This run uses the ASAP7 PDK with modified .lib files. The gates' delay, capacitance and power values were changed, so the results differ from those of the original ASAP7. The other PDK files (.lef, .gds, wire RC) are unchanged.

**config.mk**
```make
export PLATFORM = asap7
export DESIGN_NAME = vga_timing_core
export DESIGN_NICKNAME = d
export VERILOG_FILES = /design/src/rtl/vga_timing_pkg.sv /design/src/rtl/vga_axis_counter.sv /design/src/rtl/vga_timing_core.sv
export SDC_FILE = /design/constraint.sdc
export NUM_CORES = 1
export LEC_CHECK = 0
export BUFFER_PORTS_ARGS = -buffer_cell BUFx2_ASAP7_75t_R
export CORE_ASPECT_RATIO = 0.75
export CORE_MARGIN = 1.2
export CORE_UTILIZATION = 54
export CORNER = TC
export DETAILED_ROUTE_END_ITERATION = 10
export PLACE_DENSITY = 0.81
export SETUP_SLACK_MARGIN = 30.0
export SLEW_MARGIN = 20
export SYNTH_ARGS = -nofsm -noshare
export SYNTH_HDL_FRONTEND = slang
export SYNTH_SLANG_ARGS = --single-unit
export TC_NLDM_LIB_FILES = /design/modified/asap7sc7p5t_AO_RVT_TT_nldm_211120.lib /design/modified/asap7sc7p5t_INVBUF_RVT_TT_nldm_220122.lib /design/modified/asap7sc7p5t_OA_RVT_TT_nldm_211120.lib /design/modified/asap7sc7p5t_SIMPLE_RVT_TT_nldm_211120.lib /design/modified/asap7sc7p5t_SEQ_RVT_TT_nldm_220123.lib
export TNS_END_PERCENT = 5
```
**constraint.sdc**
```tcl
# times in ps, capacitances in fF
create_clock -name clk -period 290 [get_ports clk]
set_clock_uncertainty 5 [all_clocks]
set_input_delay 58 -clock clk [delete_from_list [all_inputs] [get_ports clk]]
set_output_delay 58 -clock clk [all_outputs]
set_load 5 [all_outputs]
```
**src/rtl/vga_timing_pkg.sv**
```systemverilog
// Shared constants for the VGA raster timing generator: 640x480@60 defaults,
// sync polarity encodings and the coordinate width.
package vga_timing_pkg;

    localparam int POS_W = 10;

    localparam int H_DISPLAY_DEF = 640;
    localparam int H_FRONT_DEF   = 16;
    localparam int H_SYNC_DEF    = 96;
    localparam int H_BACK_DEF    = 48;
    localparam int H_TOTAL_DEF   = H_DISPLAY_DEF + H_FRONT_DEF + H_SYNC_DEF + H_BACK_DEF;

    localparam int V_DISPLAY_DEF = 480;
    localparam int V_FRONT_DEF   = 10;
    localparam int V_SYNC_DEF    = 2;
    localparam int V_BACK_DEF    = 33;
    localparam int V_TOTAL_DEF   = V_DISPLAY_DEF + V_FRONT_DEF + V_SYNC_DEF + V_BACK_DEF;

    localparam logic SYNC_ACTIVE_LOW  = 1'b0;
    localparam logic SYNC_ACTIVE_HIGH = 1'b1;

endpackage

```
**src/rtl/vga_axis_counter.sv**
```systemverilog
// One raster axis: wrapping position counter with a registered sync window decode.
// pos_next is exported so the top can decode cross-axis signals without skew.
module vga_axis_counter
    import vga_timing_pkg::*;
#(
    parameter int   DISPLAY  = H_DISPLAY_DEF,
    parameter int   FRONT    = H_FRONT_DEF,
    parameter int   SYNC     = H_SYNC_DEF,
    parameter int   BACK     = H_BACK_DEF,
    parameter logic SYNC_POL = SYNC_ACTIVE_LOW
) (
    input  logic             clk,
    input  logic             rst_n,
    input  logic             inc,
    output logic [POS_W-1:0] pos,
    output logic [POS_W-1:0] pos_next,
    output logic             wrap,
    output logic             sync
);

    localparam int TOTAL = DISPLAY + FRONT + SYNC + BACK;
    localparam logic [POS_W-1:0] LAST    = POS_W'(TOTAL - 1);
    localparam logic [POS_W-1:0] SYNC_LO = POS_W'(DISPLAY + FRONT);
    localparam logic [POS_W-1:0] SYNC_HI = POS_W'(DISPLAY + FRONT + SYNC - 1);

    logic at_end;

    // >= rather than == so a forced out-of-range value recovers on the next step
    assign at_end = (pos >= LAST);
    assign wrap   = inc & at_end;

    always_comb begin
        pos_next = pos;
        if (inc)
            pos_next = at_end ? '0 : pos + 1'b1;
    end

    always_ff @(posedge clk) begin
        if (!rst_n) begin
            pos  <= '0;
            sync <= ~SYNC_POL;
        end else begin
            pos  <= pos_next;
            sync <= (pos_next >= SYNC_LO && pos_next <= SYNC_HI) ? SYNC_POL : ~SYNC_POL;
        end
    end

endmodule

```
**src/rtl/vga_timing_core.sv**
```systemverilog
// VGA raster timing generator: h/v axis counters, aligned blanking, sync and pulses.
// Optional frame counter built only when VGA_TIMING_FRAME_CNT_EN is defined.
module vga_timing_core
    import vga_timing_pkg::*;
#(
    parameter int   H_DISPLAY  = H_DISPLAY_DEF,
    parameter int   H_FRONT    = H_FRONT_DEF,
    parameter int   H_SYNC     = H_SYNC_DEF,
    parameter int   H_BACK     = H_BACK_DEF,
    parameter int   V_DISPLAY  = V_DISPLAY_DEF,
    parameter int   V_FRONT    = V_FRONT_DEF,
    parameter int   V_SYNC     = V_SYNC_DEF,
    parameter int   V_BACK     = V_BACK_DEF,
    parameter logic H_SYNC_POL = SYNC_ACTIVE_LOW,
    parameter logic V_SYNC_POL = SYNC_ACTIVE_LOW,
    parameter int   FRAME_W    = 10
) (
    input  logic               clk,
    input  logic               rst_n,
    input  logic               ce,
    output logic [POS_W-1:0]   hpos,
    output logic [POS_W-1:0]   vpos,
    output logic               display_on,
    output logic               hsync,
    output logic               vsync,
    output logic               line_start,
    output logic               frame_start,
    output logic [FRAME_W-1:0] frame_cnt
);

    logic             h_wrap, v_wrap, v_inc;
    logic [POS_W-1:0] h_next, v_next;

    assign v_inc = ce & h_wrap;

    vga_axis_counter #(
        .DISPLAY(H_DISPLAY), .FRONT(H_FRONT), .SYNC(H_SYNC), .BACK(H_BACK), .SYNC_POL(H_SYNC_POL)
    ) u_h_axis (
        .clk(clk), .rst_n(rst_n), .inc(ce),
        .pos(hpos), .pos_next(h_next), .wrap(h_wrap), .sync(hsync)
    );

    vga_axis_counter #(
        .DISPLAY(V_DISPLAY), .FRONT(V_FRONT), .SYNC(V_SYNC), .BACK(V_BACK), .SYNC_POL(V_SYNC_POL)
    ) u_v_axis (
        .clk(clk), .rst_n(rst_n), .inc(v_inc),
        .pos(vpos), .pos_next(v_next), .wrap(v_wrap), .sync(vsync)
    );

    // display_on only updates on ce so the blanked reset value holds until the first strobe
    always_ff @(posedge clk) begin
        if (!rst_n) begin
            display_on  <= 1'b0;
            line_start  <= 1'b0;
            frame_start <= 1'b0;
        end else begin
            line_start  <= h_wrap;
            frame_start <= v_wrap;
            if (ce)
                display_on <= (h_next < POS_W'(H_DISPLAY)) && (v_next < POS_W'(V_DISPLAY));
        end
    end

`ifdef VGA_TIMING_FRAME_CNT_EN
    localparam logic [POS_W-1:0] V_SYNC_START = POS_W'(V_DISPLAY + V_FRONT);

    logic [FRAME_W-1:0] frame_q;

    always_ff @(posedge clk) begin
        if (!rst_n)
            frame_q <= '0;
        else if (v_inc && v_next == V_SYNC_START)
            frame_q <= frame_q + 1'b1;
    end

    assign frame_cnt = frame_q;
`else
    assign frame_cnt = '0;
`endif

endmodule

```
**asap7_excerpts/config.mk**
```make
# From asap7/config.mk (excerpt)
# The design's config.mk overrides what is set with ?=.
export DONT_USE_CELLS          = *x1p*_ASAP7* *xp*_ASAP7*
export DONT_USE_CELLS          += SDF* ICG*
export IO_PLACER_H             ?= M4
export IO_PLACER_V             ?= M5
export MIN_ROUTING_LAYER       ?= M2
export MIN_CLK_ROUTING_LAYER   ?= M4
export MAX_ROUTING_LAYER       ?= M7
```
**asap7_excerpts/tech.lef**
```lef
# From asap7/lef/asap7_tech_1x_201209.lef (excerpt)
LAYER M1
  TYPE ROUTING ;
  DIRECTION VERTICAL ;
  PITCH 0.036 ;
  WIDTH 0.018 ;
END M1
LAYER M2
  TYPE ROUTING ;
  DIRECTION HORIZONTAL ;
  WIDTH 0.018 ;
  PITCH 0.045 0.036 ;
END M2
LAYER M3
  TYPE ROUTING ;
  DIRECTION VERTICAL ;
  PITCH 0.036 ;
  WIDTH 0.018 ;
END M3
LAYER M4
  TYPE ROUTING ;
  DIRECTION HORIZONTAL ;
  PITCH 0.048 ;
  WIDTH 0.024 ;
END M4
LAYER M5
  TYPE ROUTING ;
  DIRECTION VERTICAL ;
  PITCH 0.048 ;
  WIDTH 0.024 ;
END M5
LAYER M6
  TYPE ROUTING ;
  DIRECTION HORIZONTAL ;
  PITCH 0.064 ;
  WIDTH 0.032 ;
END M6
LAYER M7
  TYPE ROUTING ;
  DIRECTION VERTICAL ;
  PITCH 0.064 ;
  WIDTH 0.032 ;
  TYPE ROUTING ;
  DIRECTION VERTICAL ;
END M7
# From asap7/lef/asap7sc7p5t_28_R_1x_220121a.lef (excerpt)
SITE asap7sc7p5t
  CLASS CORE ;
  SIZE 0.054 BY 0.270 ;
END asap7sc7p5t
```
**asap7_excerpts/setRC.tcl**
```tcl
# From asap7/setRC.tcl (excerpt)
# Resistance in kohm and capacitance in fF, per um of wire. Final timing uses extracted values instead.
set_layer_rc -layer M2 -resistance 4.62311E-02 -capacitance 1.84542E-01
set_layer_rc -layer M3 -resistance 3.63251E-02 -capacitance 1.53955E-01
set_layer_rc -layer M4 -resistance 2.03083E-02 -capacitance 1.89434E-01
set_layer_rc -layer M5 -resistance 1.93005E-02 -capacitance 1.71593E-01
set_layer_rc -layer M6 -resistance 1.18619E-02 -capacitance 1.76146E-01
set_layer_rc -layer M7 -resistance 1.25311E-02 -capacitance 1.47030E-01
set_wire_rc -signal -resistance 3.23151E-02 -capacitance 1.73323E-01
set_wire_rc -clock -resistance 5.13971E-02 -capacitance 1.44549E-01
```
**asap7_excerpts/modified/cells.lib**
```liberty
/* Modified .lib (not the original ASAP7 values) */
/* Excerpt of the modified library that the flow read. Cells: for some kinds of gate, the type with
   the most instances after synthesis of run 1. Some cells of the worst setup path after synthesis
   of run 1 are included. Some of that path's arcs have their delay table, with only the index
   points near the path's slews and loads. Further tables are examples, with their first few index
   points only. All files have the units and conditions of the first. Other cells, attributes and
   tables are omitted. */
/* /design/modified/asap7sc7p5t_AO_RVT_TT_nldm_211120.lib (modified) */
library (asap7sc7p5t_AO_RVT_TT_nldm_211120) {
  delay_model : table_lookup;
  capacitive_load_unit (1,ff);
  leakage_power_unit : "1pW";
  time_unit : "1ps";
  voltage_unit : "1V";
  nom_voltage : 0.7;
  lu_table_template (delay_template_7x7_x1) {
    variable_1 : input_net_transition;
    variable_2 : total_output_net_capacitance;
  }
  cell (AO21x1_ASAP7_75t_R) {
    area : 0.08748;
    leakage_power () {
      value : 139.533;
    }
    pin (Y) {
      direction : output;
      function : "(A1 * A2) + (B)";
    }
    pin (A1) {
      direction : input;
      capacitance : 0.533784;
    }
    pin (A2) {
      direction : input;
      capacitance : 0.547219;
    }
    pin (B) {
      direction : input;
      capacitance : 0.547908;
    }
  }
  cell (AOI21x1_ASAP7_75t_R) {
    area : 0.11664;
    pin (Y) {
      direction : output;
      function : "(!A1 * !B) + (!A2 * !B)";
      timing () {
        related_pin : "A1";
        timing_sense : negative_unate;
        timing_type : combinational;
        cell_rise (delay_template_7x7_x1) {
          index_1 ("10, 20");
          index_2 ("0.36, 0.72, 1.44");
          values ( \
            "9.85847, 11.4428, 14.5346", \
            "11.8064, 13.7136, 17.1495" \
          );
        }
      }
    }
    pin (A1) {
      direction : input;
      capacitance : 1.06802;
    }
    pin (A2) {
      direction : input;
      capacitance : 0.924757;
    }
    pin (B) {
      direction : input;
      capacitance : 1.089;
    }
  }
}
/* /design/modified/asap7sc7p5t_INVBUF_RVT_TT_nldm_220122.lib (modified) */
library (asap7sc7p5t_INVBUF_RVT_TT_nldm_211120) {
  lu_table_template (delay_template_7x7_x1) {
    variable_1 : input_net_transition;
    variable_2 : total_output_net_capacitance;
  }
  power_lut_template (power_template_7x7_x1) {
    variable_1 : input_transition_time;
    variable_2 : total_output_net_capacitance;
  }
  cell (BUFx2_ASAP7_75t_R) {
    area : 0.0729;
    leakage_power () {
      value : 229.196;
    }
    pin (Y) {
      direction : output;
      function : "A";
      timing () {
        related_pin : "A";
        timing_sense : positive_unate;
        timing_type : combinational;
        cell_rise (delay_template_7x7_x1) {
          index_1 ("5, 10, 20");
          index_2 ("1.44, 2.88");
          values ( \
            "13.8827, 16.6007", \
            "15.3399, 18.0009", \
            "17.9882, 20.6672" \
          );
        }
      }
    }
    pin (A) {
      direction : input;
      capacitance : 0.625106;
    }
  }
  cell (INVx1_ASAP7_75t_R) {
    area : 0.04374;
    leakage_power () {
      value : 87.4815;
    }
    pin (Y) {
      direction : output;
      function : "!A";
      timing () {
        related_pin : "A";
        timing_sense : negative_unate;
        timing_type : combinational;
        cell_rise (delay_template_7x7_x1) {
          index_1 ("5, 10, 20");
          index_2 ("0.72, 1.44");
          values ( \
            "5.52572, 7.873", \
            "6.95949, 9.29272", \
            "9.27456, 12.2149" \
          );
        }
      }
      internal_power () {
        related_pin : "A";
        rise_power (power_template_7x7_x1) {
          index_1 ("5, 10, 20");
          index_2 ("0.72, 1.44, 2.88");
          values ( \
            "0.134949, 0.13848, 0.140866", \
            "0.129023, 0.132354, 0.133374", \
            "0.126945, 0.129051, 0.133237" \
          );
        }
      }
    }
    pin (A) {
      direction : input;
      capacitance : 0.51454;
    }
  }
}
/* /design/modified/asap7sc7p5t_OA_RVT_TT_nldm_211120.lib (modified) */
library (asap7sc7p5t_OA_RVT_TT_nldm_211120) {
  lu_table_template (delay_template_7x7_x1) {
    variable_1 : input_net_transition;
    variable_2 : total_output_net_capacitance;
  }
  cell (OA21x2_ASAP7_75t_R) {
    area : 0.10206;
    leakage_power () {
      value : 240.06;
    }
    pin (Y) {
      direction : output;
      function : "(A1 * B) + (A2 * B)";
      timing () {
        related_pin : "A1";
        timing_sense : positive_unate;
        timing_type : combinational;
        cell_fall (delay_template_7x7_x1) {
          index_1 ("40, 80, 160");
          index_2 ("1.44, 2.88, 5.76");
          values ( \
            "25.1463, 27.8738, 32.3892", \
            "30.4981, 33.3994, 38.0671", \
            "38.3237, 41.4219, 46.3398" \
          );
        }
      }
    }
    pin (A1) {
      direction : input;
      capacitance : 0.615699;
    }
    pin (A2) {
      direction : input;
      capacitance : 0.649229;
    }
    pin (B) {
      direction : input;
      capacitance : 0.635646;
    }
  }
}
/* /design/modified/asap7sc7p5t_SIMPLE_RVT_TT_nldm_211120.lib (modified) */
library (asap7sc7p5t_SIMPLE_RVT_TT_nldm_211120) {
  lu_table_template (delay_template_7x7_x1) {
    variable_1 : input_net_transition;
    variable_2 : total_output_net_capacitance;
  }
  power_lut_template (power_template_7x7_x1) {
    variable_1 : input_transition_time;
    variable_2 : total_output_net_capacitance;
  }
  cell (AND3x1_ASAP7_75t_R) {
    area : 0.08748;
    leakage_power () {
      value : 90.684;
    }
    pin (Y) {
      direction : output;
      function : "(A * B * C)";
      internal_power () {
        related_pin : "C";
        rise_power (power_template_7x7_x1) {
          index_1 ("5, 10");
          index_2 ("0.72, 1.44");
          values ( \
            "0.146148, 0.152523", \
            "0.141342, 0.147425" \
          );
        }
      }
    }
    pin (A) {
      direction : input;
      capacitance : 0.495394;
    }
    pin (B) {
      direction : input;
      capacitance : 0.464533;
    }
    pin (C) {
      direction : input;
      capacitance : 0.463924;
    }
  }
  cell (AND4x1_ASAP7_75t_R) {
    area : 0.10206;
    pin (Y) {
      direction : output;
      function : "(A * B * C * D)";
      timing () {
        related_pin : "B";
        timing_sense : positive_unate;
        timing_type : combinational;
        cell_fall (delay_template_7x7_x1) {
          index_1 ("10, 20, 40");
          index_2 ("1.44, 2.88");
          values ( \
            "11.1924, 14.0329", \
            "13.1807, 16.0136", \
            "16.2579, 19.1701" \
          );
        }
      }
    }
    pin (A) {
      direction : input;
      capacitance : 0.499481;
    }
    pin (B) {
      direction : input;
      capacitance : 0.464118;
    }
    pin (C) {
      direction : input;
      capacitance : 0.461415;
    }
    pin (D) {
      direction : input;
      capacitance : 0.476934;
    }
  }
  cell (NAND2x1_ASAP7_75t_R) {
    area : 0.08748;
    leakage_power () {
      value : 85.7614;
    }
    pin (Y) {
      direction : output;
      function : "(!A) + (!B)";
      timing () {
        related_pin : "A";
        timing_sense : negative_unate;
        timing_type : combinational;
        cell_rise (delay_template_7x7_x1) {
          index_1 ("5, 10");
          index_2 ("0.72, 1.44");
          values ( \
            "11.2073, 14.4086", \
            "13.0599, 16.3663" \
          );
        }
      }
    }
    pin (A) {
      direction : input;
      capacitance : 1.0595;
    }
    pin (B) {
      direction : input;
      capacitance : 1.05965;
    }
  }
  cell (NOR2x1_ASAP7_75t_R) {
    area : 0.08748;
    leakage_power () {
      value : 97.6547;
    }
    pin (Y) {
      direction : output;
      function : "(!A * !B)";
      timing () {
        related_pin : "A";
        timing_sense : negative_unate;
        timing_type : combinational;
        cell_rise (delay_template_7x7_x1) {
          index_1 ("5, 10, 20");
          index_2 ("0.72, 1.44");
          values ( \
            "8.9263, 11.6247", \
            "10.3724, 13.0921", \
            "12.6685, 15.6948" \
          );
        }
      }
    }
    pin (A) {
      direction : input;
      capacitance : 1.0314;
    }
    pin (B) {
      direction : input;
      capacitance : 1.0477;
    }
  }
  cell (OR3x1_ASAP7_75t_R) {
    area : 0.08748;
    leakage_power () {
      value : 190.658;
    }
    pin (Y) {
      direction : output;
      function : "(A) + (B) + (C)";
    }
    pin (A) {
      direction : input;
      capacitance : 0.561934;
    }
    pin (B) {
      direction : input;
      capacitance : 0.525409;
    }
    pin (C) {
      direction : input;
      capacitance : 0.525681;
    }
  }
  cell (OR5x1_ASAP7_75t_R) {
    area : 0.11664;
    pin (Y) {
      direction : output;
      function : "(A) + (B) + (C) + (D) + (E)";
      timing () {
        related_pin : "E";
        timing_sense : positive_unate;
        timing_type : combinational;
        cell_fall (delay_template_7x7_x1) {
          index_1 ("5, 10");
          index_2 ("0.72, 1.44, 2.88");
          values ( \
            "26.8026, 29.4916, 33.7656", \
            "27.4528, 30.1201, 34.4188" \
          );
        }
      }
    }
    pin (A) {
      direction : input;
      capacitance : 0.490828;
    }
    pin (B) {
      direction : input;
      capacitance : 0.446184;
    }
    pin (C) {
      direction : input;
      capacitance : 0.444606;
    }
    pin (D) {
      direction : input;
      capacitance : 0.445204;
    }
    pin (E) {
      direction : input;
      capacitance : 0.480647;
    }
  }
  cell (TIELOx1_ASAP7_75t_R) {
    area : 0.04374;
    leakage_power () {
      value : 3.01317;
    }
    pin (L) {
      direction : output;
      function : "0";
    }
  }
  cell (XNOR2x1_ASAP7_75t_R) {
    area : 0.17496;
    leakage_power () {
      value : 441.461;
    }
    pin (Y) {
      direction : output;
      function : "(A * B) + (!A * !B)";
      timing () {
        related_pin : "A";
        timing_sense : positive_unate;
        timing_type : combinational;
        when : "B";
        cell_rise (delay_template_7x7_x1) {
          index_1 ("5, 10");
          index_2 ("0.72, 1.44");
          values ( \
            "18.8697, 20.9969", \
            "20.275, 22.3087" \
          );
        }
      }
    }
    pin (A) {
      direction : input;
      capacitance : 1.7323;
    }
    pin (B) {
      direction : input;
      capacitance : 1.72864;
    }
  }
}
/* /design/modified/asap7sc7p5t_SEQ_RVT_TT_nldm_220123.lib (modified) */
library (asap7sc7p5t_SEQ_RVT_TT_nldm_220123) {
  lu_table_template (delay_template_7x7) {
    variable_1 : input_net_transition;
    variable_2 : total_output_net_capacitance;
  }
  power_lut_template (passive_power_template_7x1) {
    variable_1 : input_transition_time;
  }
  cell (DFFHQNx1_ASAP7_75t_R) {
    area : 0.2916;
    leakage_power () {
      value : 335.416;
    }
    pin (QN) {
      direction : output;
      function : "IQN";
      timing () {
        related_pin : "CLK";
        timing_sense : non_unate;
        timing_type : rising_edge;
        cell_fall (delay_template_7x7) {
          index_1 ("5, 10");
          index_2 ("1.44, 2.88, 5.76");
          values ( \
            "44.5536, 51.8715, 62.8067", \
            "46.0825, 53.4011, 64.3366" \
          );
        }
      }
    }
    pin (CLK) {
      direction : input;
      capacitance : 0.384536;
      internal_power () {
        when : "(!D * !QN)";
        fall_power (passive_power_template_7x1) {
          index_1 ("5, 10, 20");
          values ( \
            "0.671389, 0.667374, 0.660472" \
          );
        }
      }
    }
    pin (D) {
      direction : input;
      capacitance : 0.452646;
    }
    ff (IQN,IQNN) {
      clocked_on : "CLK";
      next_state : "!D";
    }
  }
}
```
The following results are with the modified .lib, not the original.
# Use of the excerpt's cells after synthesis of run 1
# lib_cell count area_um2
set synth_cell_usage {}
lappend synth_cell_usage {INVx1 31 1.356}
lappend synth_cell_usage {DFFHQNx1 25 7.290}
lappend synth_cell_usage {AND3x1 15 1.312}
lappend synth_cell_usage {OR3x1 13 1.137}
lappend synth_cell_usage {BUFx2 13 0.948}
lappend synth_cell_usage {OA21x2 7 0.714}
lappend synth_cell_usage {NAND2x1 7 0.612}
lappend synth_cell_usage {AND4x1 6 0.612}
lappend synth_cell_usage {NOR2x1 6 0.525}
lappend synth_cell_usage {OR5x1 5 0.583}
lappend synth_cell_usage {AO21x1 5 0.437}
lappend synth_cell_usage {XNOR2x1 3 0.525}
lappend synth_cell_usage {AOI21x1 3 0.350}
lappend synth_cell_usage {TIELOx1 1 0.044}
lappend synth_cell_usage {{other types (13)} 36 4.228}
lappend synth_cell_usage {total 176 20.674}

# Cell delays on the worst setup path before layout of run 1
# OpenSTA, ideal clock, no wires.
dict set report synth_path_start {
  path_kind {reg-to-reg}
  launch_clk_at_ps 0.0
}
# lib_cell pins edge_in_out in_slew_ps output_load_fF arc_delay_ps
set synth_arcs {}
lappend synth_arcs {DFFHQNx1 {CLK -> QN} {rise -> fall} 0.0 5.03 58.5}
lappend synth_arcs {OA21x2 {A1 -> Y} {fall -> fall} 42.7 0.92 24.5}
lappend synth_arcs {AOI21x1 {A2 -> Y} {fall -> rise} 8.1 6.17 33.6}
lappend synth_arcs {OA211x2 {A1 -> Y} {rise -> rise} 62.4 1.34 31.7}
lappend synth_arcs {OAI22x1 {A2 -> Y} {rise -> fall} 11.7 0.90 8.9}
lappend synth_arcs {AND4x1 {B -> Y} {fall -> fall} 13.9 1.86 12.8}
lappend synth_arcs {OR5x1 {E -> Y} {fall -> fall} 9.4 1.07 28.7}
lappend synth_arcs {AOI21x1 {A1 -> Y} {fall -> rise} 11.1 0.45 10.5}
dict set report synth_capture {
  arrival_ps 209.3
  required_time_ps 266.6
  slack_ps 57.3
}

The following results are with the modified .lib, not the original.
==> flow_metrics.tcl, run 1 <==
set metrics [dict create \
    status "completed" \
    finalSetupViolCount 0 \
    worstSetupPathType "flip-flop to flip-flop" \
    p_comb_share_pct 8.2 \
    die_area_um2 74.0 \
    path_max_fanout 9 \
    max_slew.worst_pin.slew_ps 75.9 \
    postCtsSetupRepairBufs 0 \
    p_switching_mw 0.0378 \
    fmax_mhz 4030 \
    setup_tns_ps 0 \
    routedWlPerCell_um 1.60 \
    grt_pass1_wl_um 632 \
    drtIter0Drc 29 \
    grt_max_degree 15 \
    ant_nets 0 \
    viasPerCell 6.39 \
    synth_cell_type_count 27 \
    hold_class "input pin to flip-flop" \
    synth.area.top_cells "DFFHQNx1 35%, INVx1 6.6%, AND3x1 6.3%" \
    drive_above_1_share_pct 30.5 \
    yosys_warnings 1 \
    core_region_area_um2 36.3 \
    intPower_mw 0.154 \
    cts_resized 0 \
    fp-row-count 19 \
    htreeDepth 1 \
    crit_path_end_kind "flip-flop" \
    root_buffer "BUFx2" \
    area_delta_synth_final_pct 13.8 \
    ys.flop_type "DFFHQNx1" \
    rsz0062_at_grt "false" \
    post-route-period-util_pct 85.6 \
    slowest_delay_ps 69 \
    yosysTopAreaCell "DFFHQNx1" \
    setup_ws_ps 41.9 \
    worst_path_max_delay_cell "DFFHQNx1" \
    final_util_pct 64.8 \
    syn_area_per_cell_um2 0.117 \
    p_leak_nw 32.2 \
    syn_area_um2 20.7 \
    grt_pass1_vias 1411 \
    cts_tree "done" \
    routed_wl_um 386 \
    grt_overflow_total 0 \
    first_pass_iters 3 \
    startpoint_type "flip-flop" \
    mostFrequentLayoutCells "31 x INVx1, 30 x BUFx2, 25 x DFFHQNx1" \
    swShare_pct 19.7 \
    final_max_slew_viol_count 0 \
    fp.dieH_um 7.76 \
    syn_inst 176 \
    vias 1541 \
    r2r_slack_ps 42 \
    hpwl_um 315 \
    clock_sinks 25 \
    post-place-ws_ps 44.4 \
    power.density_mw_per_mm2 8160 \
    crit_top_cell "AOI21x1" \
    synth.top_cell.area_share_pct 35.3 \
    io_pins 38 \
    final_common_cell "INVx1" \
    port_buffers 27 \
    clk_pin_slew_ps 30 \
    ys_ff_latch 25 \
    cts_buffers 3 \
    die_w_um 9.54 \
    critical_path_arrival_ps 273 \
    diodes 0 \
    crit_chain "OA21x2 > AOI21x1 > NAND2x1 > AND2x2 > OR5x1 > AOI21x1" \
    cts.path.max_buffers 2 \
    holdBufCountCts 0 \
    drc 0 \
    drv_cap 0 \
    grt_use_total_pct 6.58 \
    synthArstFlopShare_pct 0 \
    slew_headroom_pct 76.3 \
    synth_seq_area_share_pct 35.3 \
    power_frac_clock_pct 28.8 \
    layout.nets 207 \
    cp_data_required_time_ps 315 \
    ir_drop_uv 2770 \
    clk_latency_ps 39 \
    hold_viol_final 0 \
    seqPwrFrac_pct 63.1 \
    post-route-min-period_ps 248 \
    gp_congestion 0.494 \
    cp_top_family "simple AND/OR/NAND/NOR gates" \
    crit_buf_inv 0 \
    start_util_pct 57.0 \
]
kinds of logic (layout without fill, tap and decap cells):
logic type,Yosys count,count (layout),share of synthesized area [%]
and+or+nand+nor,75,75,34.3
buffers and inverters,44,62,11.1
AOI/OAI and AO/OA,25,25,14.2
DFF,25,25,35.3
xor gates and xnor gates,6,6,4.87
other,1,10,0.212
Yosys cell counts (2+ instances only):
library cell	number
INVx1	31
OR4x1	4
AND2x2	10
DFFHQNx1	25
AND3x1	15
BUFx2	13
OAI22x1	2
NAND2x1	7
AOI211x1	2
OA211x2	3
XNOR2x1	3
OR5x1	5
AO21x1	5
NOR2x1	6
OR3x1	13
OA21x2	7
OR2x2	5
AND4x1	6
AOI21x1	3
XNOR2x2	3
OAI21x1	2
power groups by stage:
| stage | Combinational, mW | Sequential [mW] | Clock [mW] |
|---|---|---|---|
| 2_1_floorplan | 0.0159 | 0.126 | 0 |
| 3_3_place_gp | 0.0154 | 0.126 | 0 |
| 3_5_place_dp | 0.0155 | 0.126 | 0 |
| 4_1_cts | 0.0155 | 0.121 | 0.0563 |
| 5_1_grt | 0.0163 | 0.121 | 0.0592 |
| 6_report | 0.0157 | 0.121 | 0.0552 |
worst register-to-register path, stage delays in order, from the launching register on:
cell and delay [ps]:
DFFHQNx1 69, OA21x2 26, AOI21x1 38, NAND2x1 42, AND2x2 21, OR5x1 27, AOI21x1 11
worst paths after layout:
check,from,endpoint,cells after the start
max,u_v_axis.pos[2]$_SDFF_PN0_,display_on$_SDFFE_PN0P_,6
min,rst_n,u_v_axis.pos[2]$_SDFF_PN0_,2
max reg2reg,u_v_axis.pos[2]$_SDFF_PN0_,display_on$_SDFFE_PN0P_,6
min reg2reg,display_on$_SDFFE_PN0P_,display_on$_SDFFE_PN0P_,2
cell type report:
class | instances | area [um^2]
clock buffer | 4 | 0.335
inverter | 31 | 1.36
timing repair buffer | 27 | 1.97
tie | 10 | 0.437
multi-input combinational | 106 | 11.0
sequential | 25 | 7.29
fill | 213 | 12.8
tap | 38 | 1.11
metal layers:
layer	part of all wire (%)	wire, um	GRT usage [%]
M2	39	152	15.6
M3	41	160	11.5
M4	15	58	3.41
M5	3.9	15	1.78
M6	0	0	0
M7	0	0	0
registers in the layout (all words and copies together), names as in the netlist:
| register | cells |
|---|---|
| u_h_axis.pos | 10 |
| u_v_axis.pos | 10 |
| display_on | 1 |
| frame_start | 1 |
| line_start | 1 |
| u_h_axis.sync | 1 |
| u_v_axis.sync | 1 |
stage by stage:
step	hold WS, ps	area [um^2]	instances	power (mW)
detailed placement	49.5	23.2	237	0.142
global placement	51.3	23.2	237	0.142
global route	29.5	23.5	241	0.197
finish	32.3	23.5	241	0.192
floorplan	45.4	21.1	185	0.142
CTS	30.7	23.5	241	0.193
Note: power is estimated with default switching activity, not from simulation.
==> run 2: changes to the inputs <==
- CORE_MARGIN: 1.2 -> 1
The following results are with the modified .lib, not the original.
==> run 2 against run 1 <==
Against the previous run:
- sequential share of layout area increased by 0.096 points
- routed wire length increased by 1.3%
- count of clock-buffer cells in the layout decreased by 1
- via count increased by 2.7%
==> flow_metrics.tcl, run 2 (synthesized netlist as in run 1, its figures left out) <==
set metrics [dict create \
    routedWlPerCell_um 1.62 \
    r2r-end "display_on$_SDFFE_PN0P_" \
    crit_path_end_kind "flip-flop" \
    clock_sinks 25 \
    r2r_slack_ps 43 \
    ant_nets 0 \
    fmax_mhz 4050 \
    post-route-period-util_pct 85.2 \
    seq_area_um2 7.29 \
    grt_use_total_pct 7.40 \
    post-route-min-period_ps 247 \
    grt_pass1_vias 1459 \
    status "completed" \
    slew_headroom_pct 76.6 \
    final_common_cell "INVx1" \
    r2r_cells 6 \
    rsz0062_at_grt "false" \
    worst_path_max_delay_cell "DFFHQNx1" \
    grt_overflow_total 0 \
    stdcell_count 241 \
    drc 0 \
    wl_m2_um 157 \
    fp.dieH_um 7.36 \
    finalPower_mw 0.182 \
    viasPerCell 6.56 \
    hold_path_depth 2 \
    critical_path_arrival_ps 271 \
    setup_ws_ps 42.9 \
    area_delta_synth_final_pct 13.5 \
    worstHoldStart "rst_n" \
    postCtsSetupRepairBufs 0 \
    reg_top3 "u_h_axis.pos x10, u_v_axis.pos x10" \
    nFillCells 203 \
    wl_m3_um 172 \
    cts_resized 0 \
    post-place-ws_ps 43.4 \
    clk_pin_slew_ps 29 \
    setup_tns_ps 0 \
    clk_latency_ps 39 \
    root_buffer "BUFx2" \
    hold_class "input pin to flip-flop" \
    power.density_mw_per_mm2 7760 \
    cts.path.max_buffers 2 \
    hpwl_um 310 \
    finalSetupViolCount 0 \
    drive_above_1_share_pct 30.0 \
    ir_drop_uv 2520 \
    grt_pass1_wl_um 642 \
    drv_cap 0 \
    vias 1582 \
    worstSetupPathType "flip-flop to flip-flop" \
    first_pass_iters 2 \
    place_inst 237 \
    die_area_um2 67.3 \
    startpoint_type "flip-flop" \
    cp_data_required_time_ps 314 \
    start_util_pct 57.0 \
    fp-row-count 19 \
    slowest_delay_ps 69 \
    io_pins 38 \
    holdBufCountCts 0 \
    gp_congestion 0.504 \
    core_region_area_um2 36.3 \
    worstReg2RegStart "u_v_axis.pos[2]$_SDFF_PN0_" \
    cts_tree "done" \
    grt_max_degree 15 \
    crit_top_cell "AOI21x1" \
    drtIter0Drc 20 \
    crit_chain "OA21x2 > AOI21x1 > NAND2x1 > AND2x2 > OR5x1 > AOI21x1" \
    mostFrequentLayoutCells "32 x INVx1, 30 x BUFx2, 25 x DFFHQNx1" \
    path_max_fanout 9 \
    wl_m4_um 46 \
    max_slew.worst_pin.slew_ps 74.9 \
    die_w_um 9.14 \
    layout.nets 207 \
    htreeDepth 1 \
    port_buffers 27 \
    multi_input_comb_area_um2 11.0 \
    cts_buffers 3 \
    p_leak_nw 32.0 \
    final_max_slew_viol_count 0 \
    holdPathEnd "u_v_axis.pos[9]$_SDFF_PN0_" \
    diodes 0 \
    routed_wl_um 391 \
    hold_viol_final 0 \
]
run 2: changes by cell type in the layout (fill, tap and decap cells not counted):
cell,change
BUFx4f,-1
INVx1,+1
run 2: critical path, delay by kind of cell (launching register included):
family | cells | cell delay, ps
AND/OR/NAND/NOR | 3 | 88
AO/OA/AOI/OAI | 3 | 74
flip-flops | 1 | 69
run 2: report_power, final:
group	switching (mW)	leakage (nW)	internal [mW]	total [mW]
Combinational	0.0100	23.6	0.00555	0.0156
Sequential	0.00112	7.99	0.120	0.121
Clock	0.0263	0.388	0.0189	0.0453
run 2: how the worst max path moves through the flow:
stage,startpoint,endpoint,slack [ps],cells past startpoint
after floorplan,u_v_axis.pos[2]$_SDFF_PN0_,display_on$_SDFFE_PN0P_,57,7
final,u_v_axis.pos[2]$_SDFF_PN0_,display_on$_SDFFE_PN0P_,43,6
after global placement,u_v_axis.pos[2]$_SDFF_PN0_,display_on$_SDFFE_PN0P_,48,6
after global routing,u_v_axis.pos[2]$_SDFF_PN0_,display_on$_SDFFE_PN0P_,34,6
after CTS,u_v_axis.pos[2]$_SDFF_PN0_,display_on$_SDFFE_PN0P_,46,6
after detailed placement,ce,display_on$_SDFFE_PN0P_,43,8
run 2: cell type report:
cell class | instances | share of cell area, %
multi-input cells | 106 | 47.0
flip-flops and latches | 25 | 31.1
repair buffers | 27 | 8.39
inverters | 31 | 5.78
well taps | 38 | 4.72
tie cells | 10 | 1.86
clock buffers | 3 | 0.932
clock inverters | 1 | 0.186
run 2: per-layer routing:
metal | global-route usage (%) | vias to the layer above | share of wire, %
M7 | 0 | - | 0
M1 | - | 619 | -
M5 | 1.84 | 0 | 3.8
M2 | 16.7 | 821 | 40
M6 | 0 | 0 | 0
M4 | 3.22 | 21 | 12
M3 | 14.2 | 121 | 44
run 2: per-stage QoR:
step / cell area [um^2] / hold WS, ps / util [%]
after floorplan: 21.1 / 45.4 / -
after global placement: 23.2 / 51.3 / 63.9
after detailed placement: 23.2 / 49.6 / 63.9
after CTS: 23.5 / 31.3 / 64.6
after global routing: 23.5 / 29.6 / 64.6
final: 23.5 / 31.7 / 64.6
==> run 3: changes to the inputs <==
- CORE_UTILIZATION: 54 -> 45
- PLACE_DENSITY: 0.81 -> 0.7
The following results are with the modified .lib, not the original.
==> run 3 against run 2 <==
Against the previous run:
- count of clock-buffer cells in the layout is the same
- critical path type unchanged
- setup slack gained 11 ps
- power shrank 0.46%
- worst hold slack gained 1.5 ps
- design area grew 1.9%
- fmax grew 4.7%
- routed wire length shrank 1.5%
- register-to-register slack gained 11 ps
- via count shrank 5.1%
- combinational power is essentially flat
- clock power shrank 2%
==> flow_metrics.tcl, run 3 (synthesized netlist as in run 1, its figures left out) <==
set metrics [dict create \
    post-route-min-period_ps 236 \
    final_common_cell "INVx1" \
    post-route-period-util_pct 81.3 \
    die_w_um 9.83 \
    grt_pass1_vias 1372 \
    power.density_mw_per_mm2 7580 \
    drtIter0Drc 17 \
    ir_drop_uv 3270 \
    root_buffer "BUFx2" \
    whs_ps 33.2 \
    start_util_pct 46.9 \
    cp_data_required_time_ps 311 \
    worstSetupPathType "flip-flop to flip-flop" \
    diodes 0 \
    status "completed" \
    critical_path_arrival_ps 257 \
    gp_congestion 0.498 \
    slowest_delay_ps 69 \
    drive_above_1_share_pct 31.6 \
    hpwl_um 310 \
    grt_overflow_total 0 \
    hold_class "input pin to flip-flop" \
    routedWlPerCell_um 1.55 \
    area_delta_synth_final_pct 15.6 \
    rsz0062_at_grt "false" \
    mostFrequentLayoutCells "32 x INVx1, 30 x BUFx2, 25 x DFFHQNx1" \
    post-place-ws_ps 42.9 \
    crit_chain "OR5x1 > NOR2x1 > OA211x2 > OAI22x1 > AND4x1 > OR5x1 > AOI21x1" \
    setup_tns_ps 0 \
    grt_use_total_pct 6.13 \
    fp-row-count 21 \
    ant_nets 0 \
    worst_path_max_delay_cell "DFFHQNx1" \
    reg_top3 "u_h_axis.pos x10, u_v_axis.pos x10" \
    wl_m4_um 50 \
    slew_headroom_pct 82.2 \
    wl_m2_um 156 \
    drc 0 \
    p_leak_nw 33.0 \
    cts_buffers 3 \
    clk_pin_slew_ps 29 \
    grt_max_degree 15 \
    wl_m3_um 163 \
    htreeDepth 1 \
    holdBufCountCts 0 \
    path_max_fanout 7 \
    crit_top_cell "OR5x1" \
    crit_path_end_kind "flip-flop" \
    core_region_area_um2 44.1 \
    die_area_um2 77.3 \
    viasPerCell 6.06 \
    finalSetupViolCount 0 \
    hold_viol_final 0 \
    setup_ws_ps 54.1 \
    first_pass_iters 2 \
    fmax_mhz 4240 \
    max_slew.worst_pin.slew_ps 57.1 \
    startpoint_type "flip-flop" \
    clock_sinks 25 \
    placedInstanceArea_um2 23.3 \
    fp.dieH_um 7.87 \
    routed_wl_um 385 \
    port_buffers 27 \
    final_max_slew_viol_count 0 \
    grt_pass1_wl_um 611 \
    cts.path.max_buffers 2 \
    layout.nets 210 \
    vias 1502 \
    drv_cap 0 \
    cts_tree "done" \
    nFillCells 238 \
    clk_latency_ps 38 \
    io_pins 38 \
    stdcell_area_um2 23.9 \
    final_util_pct 54.2 \
]
[run 3: final timing paths]
check / from / to / slack, ps / cells after the start
max: u_v_axis.pos[2]$_SDFF_PN0_ / display_on$_SDFFE_PN0P_ / 54 / 7
min: rst_n / u_v_axis.pos[4]$_SDFF_PN0_ / 33 / 2
max reg2reg: u_v_axis.pos[2]$_SDFF_PN0_ / display_on$_SDFFE_PN0P_ / 54 / 7
min reg2reg: display_on$_SDFFE_PN0P_ / display_on$_SDFFE_PN0P_ / 49 / 2
[run 3: layer usage]
layer  vias up  global-route usage (%)  part of all wire [%]
M4          17                    2.92                    13
M7           -                       0                     0
M3         111                    10.5                    42
M1         624                       -                     -
M6           0                       0                     0
M5           0                    1.85                   3.6
M2         750                    14.9                    41
[run 3: cell type report]
class	instances	area [um^2]	share of cell area (%)
tie cells	10	0.437	1.83
well taps	42	1.22	5.13
multi-input cells	106	11.1	46.4
repair buffers	30	2.23	9.33
clock buffers	3	0.219	0.915
clock inverters	1	0.0437	0.183
inverters	31	1.36	5.67
flip-flops and latches	25	7.29	30.5
[run 3: what timing repair did]
action | CTS | global route
setup buffers | 0 | 3
endpoints found under the hold margin | 0 | 0
gates resized for setup | 0 | 1
setup endpoints to repair | 0 | 1
[run 3: per-stage QoR]
step / power [mW] / instances
2_1_floorplan: 0.142 / 185
3_3_place_gp: 0.142 / 241
4_1_cts: 0.182 / 245
3_5_place_dp: 0.142 / 241
6_report: 0.181 / 248
5_1_grt: 0.185 / 248
[run 3: critical path, delay by kind of cell, from the launching register on]
kind             cells  cell delay [ps]
flip-flops           1               69
AO/OA/AOI/OAI        3               44
AND/OR/NAND/NOR      4              105
[run 3: where the power goes]
part	internal [mW]	total, mW	switching (mW)
Combinational	0.00555	0.0156	0.0100
Sequential	0.120	0.121	0.00117
Clock	0.0189	0.0443	0.0254
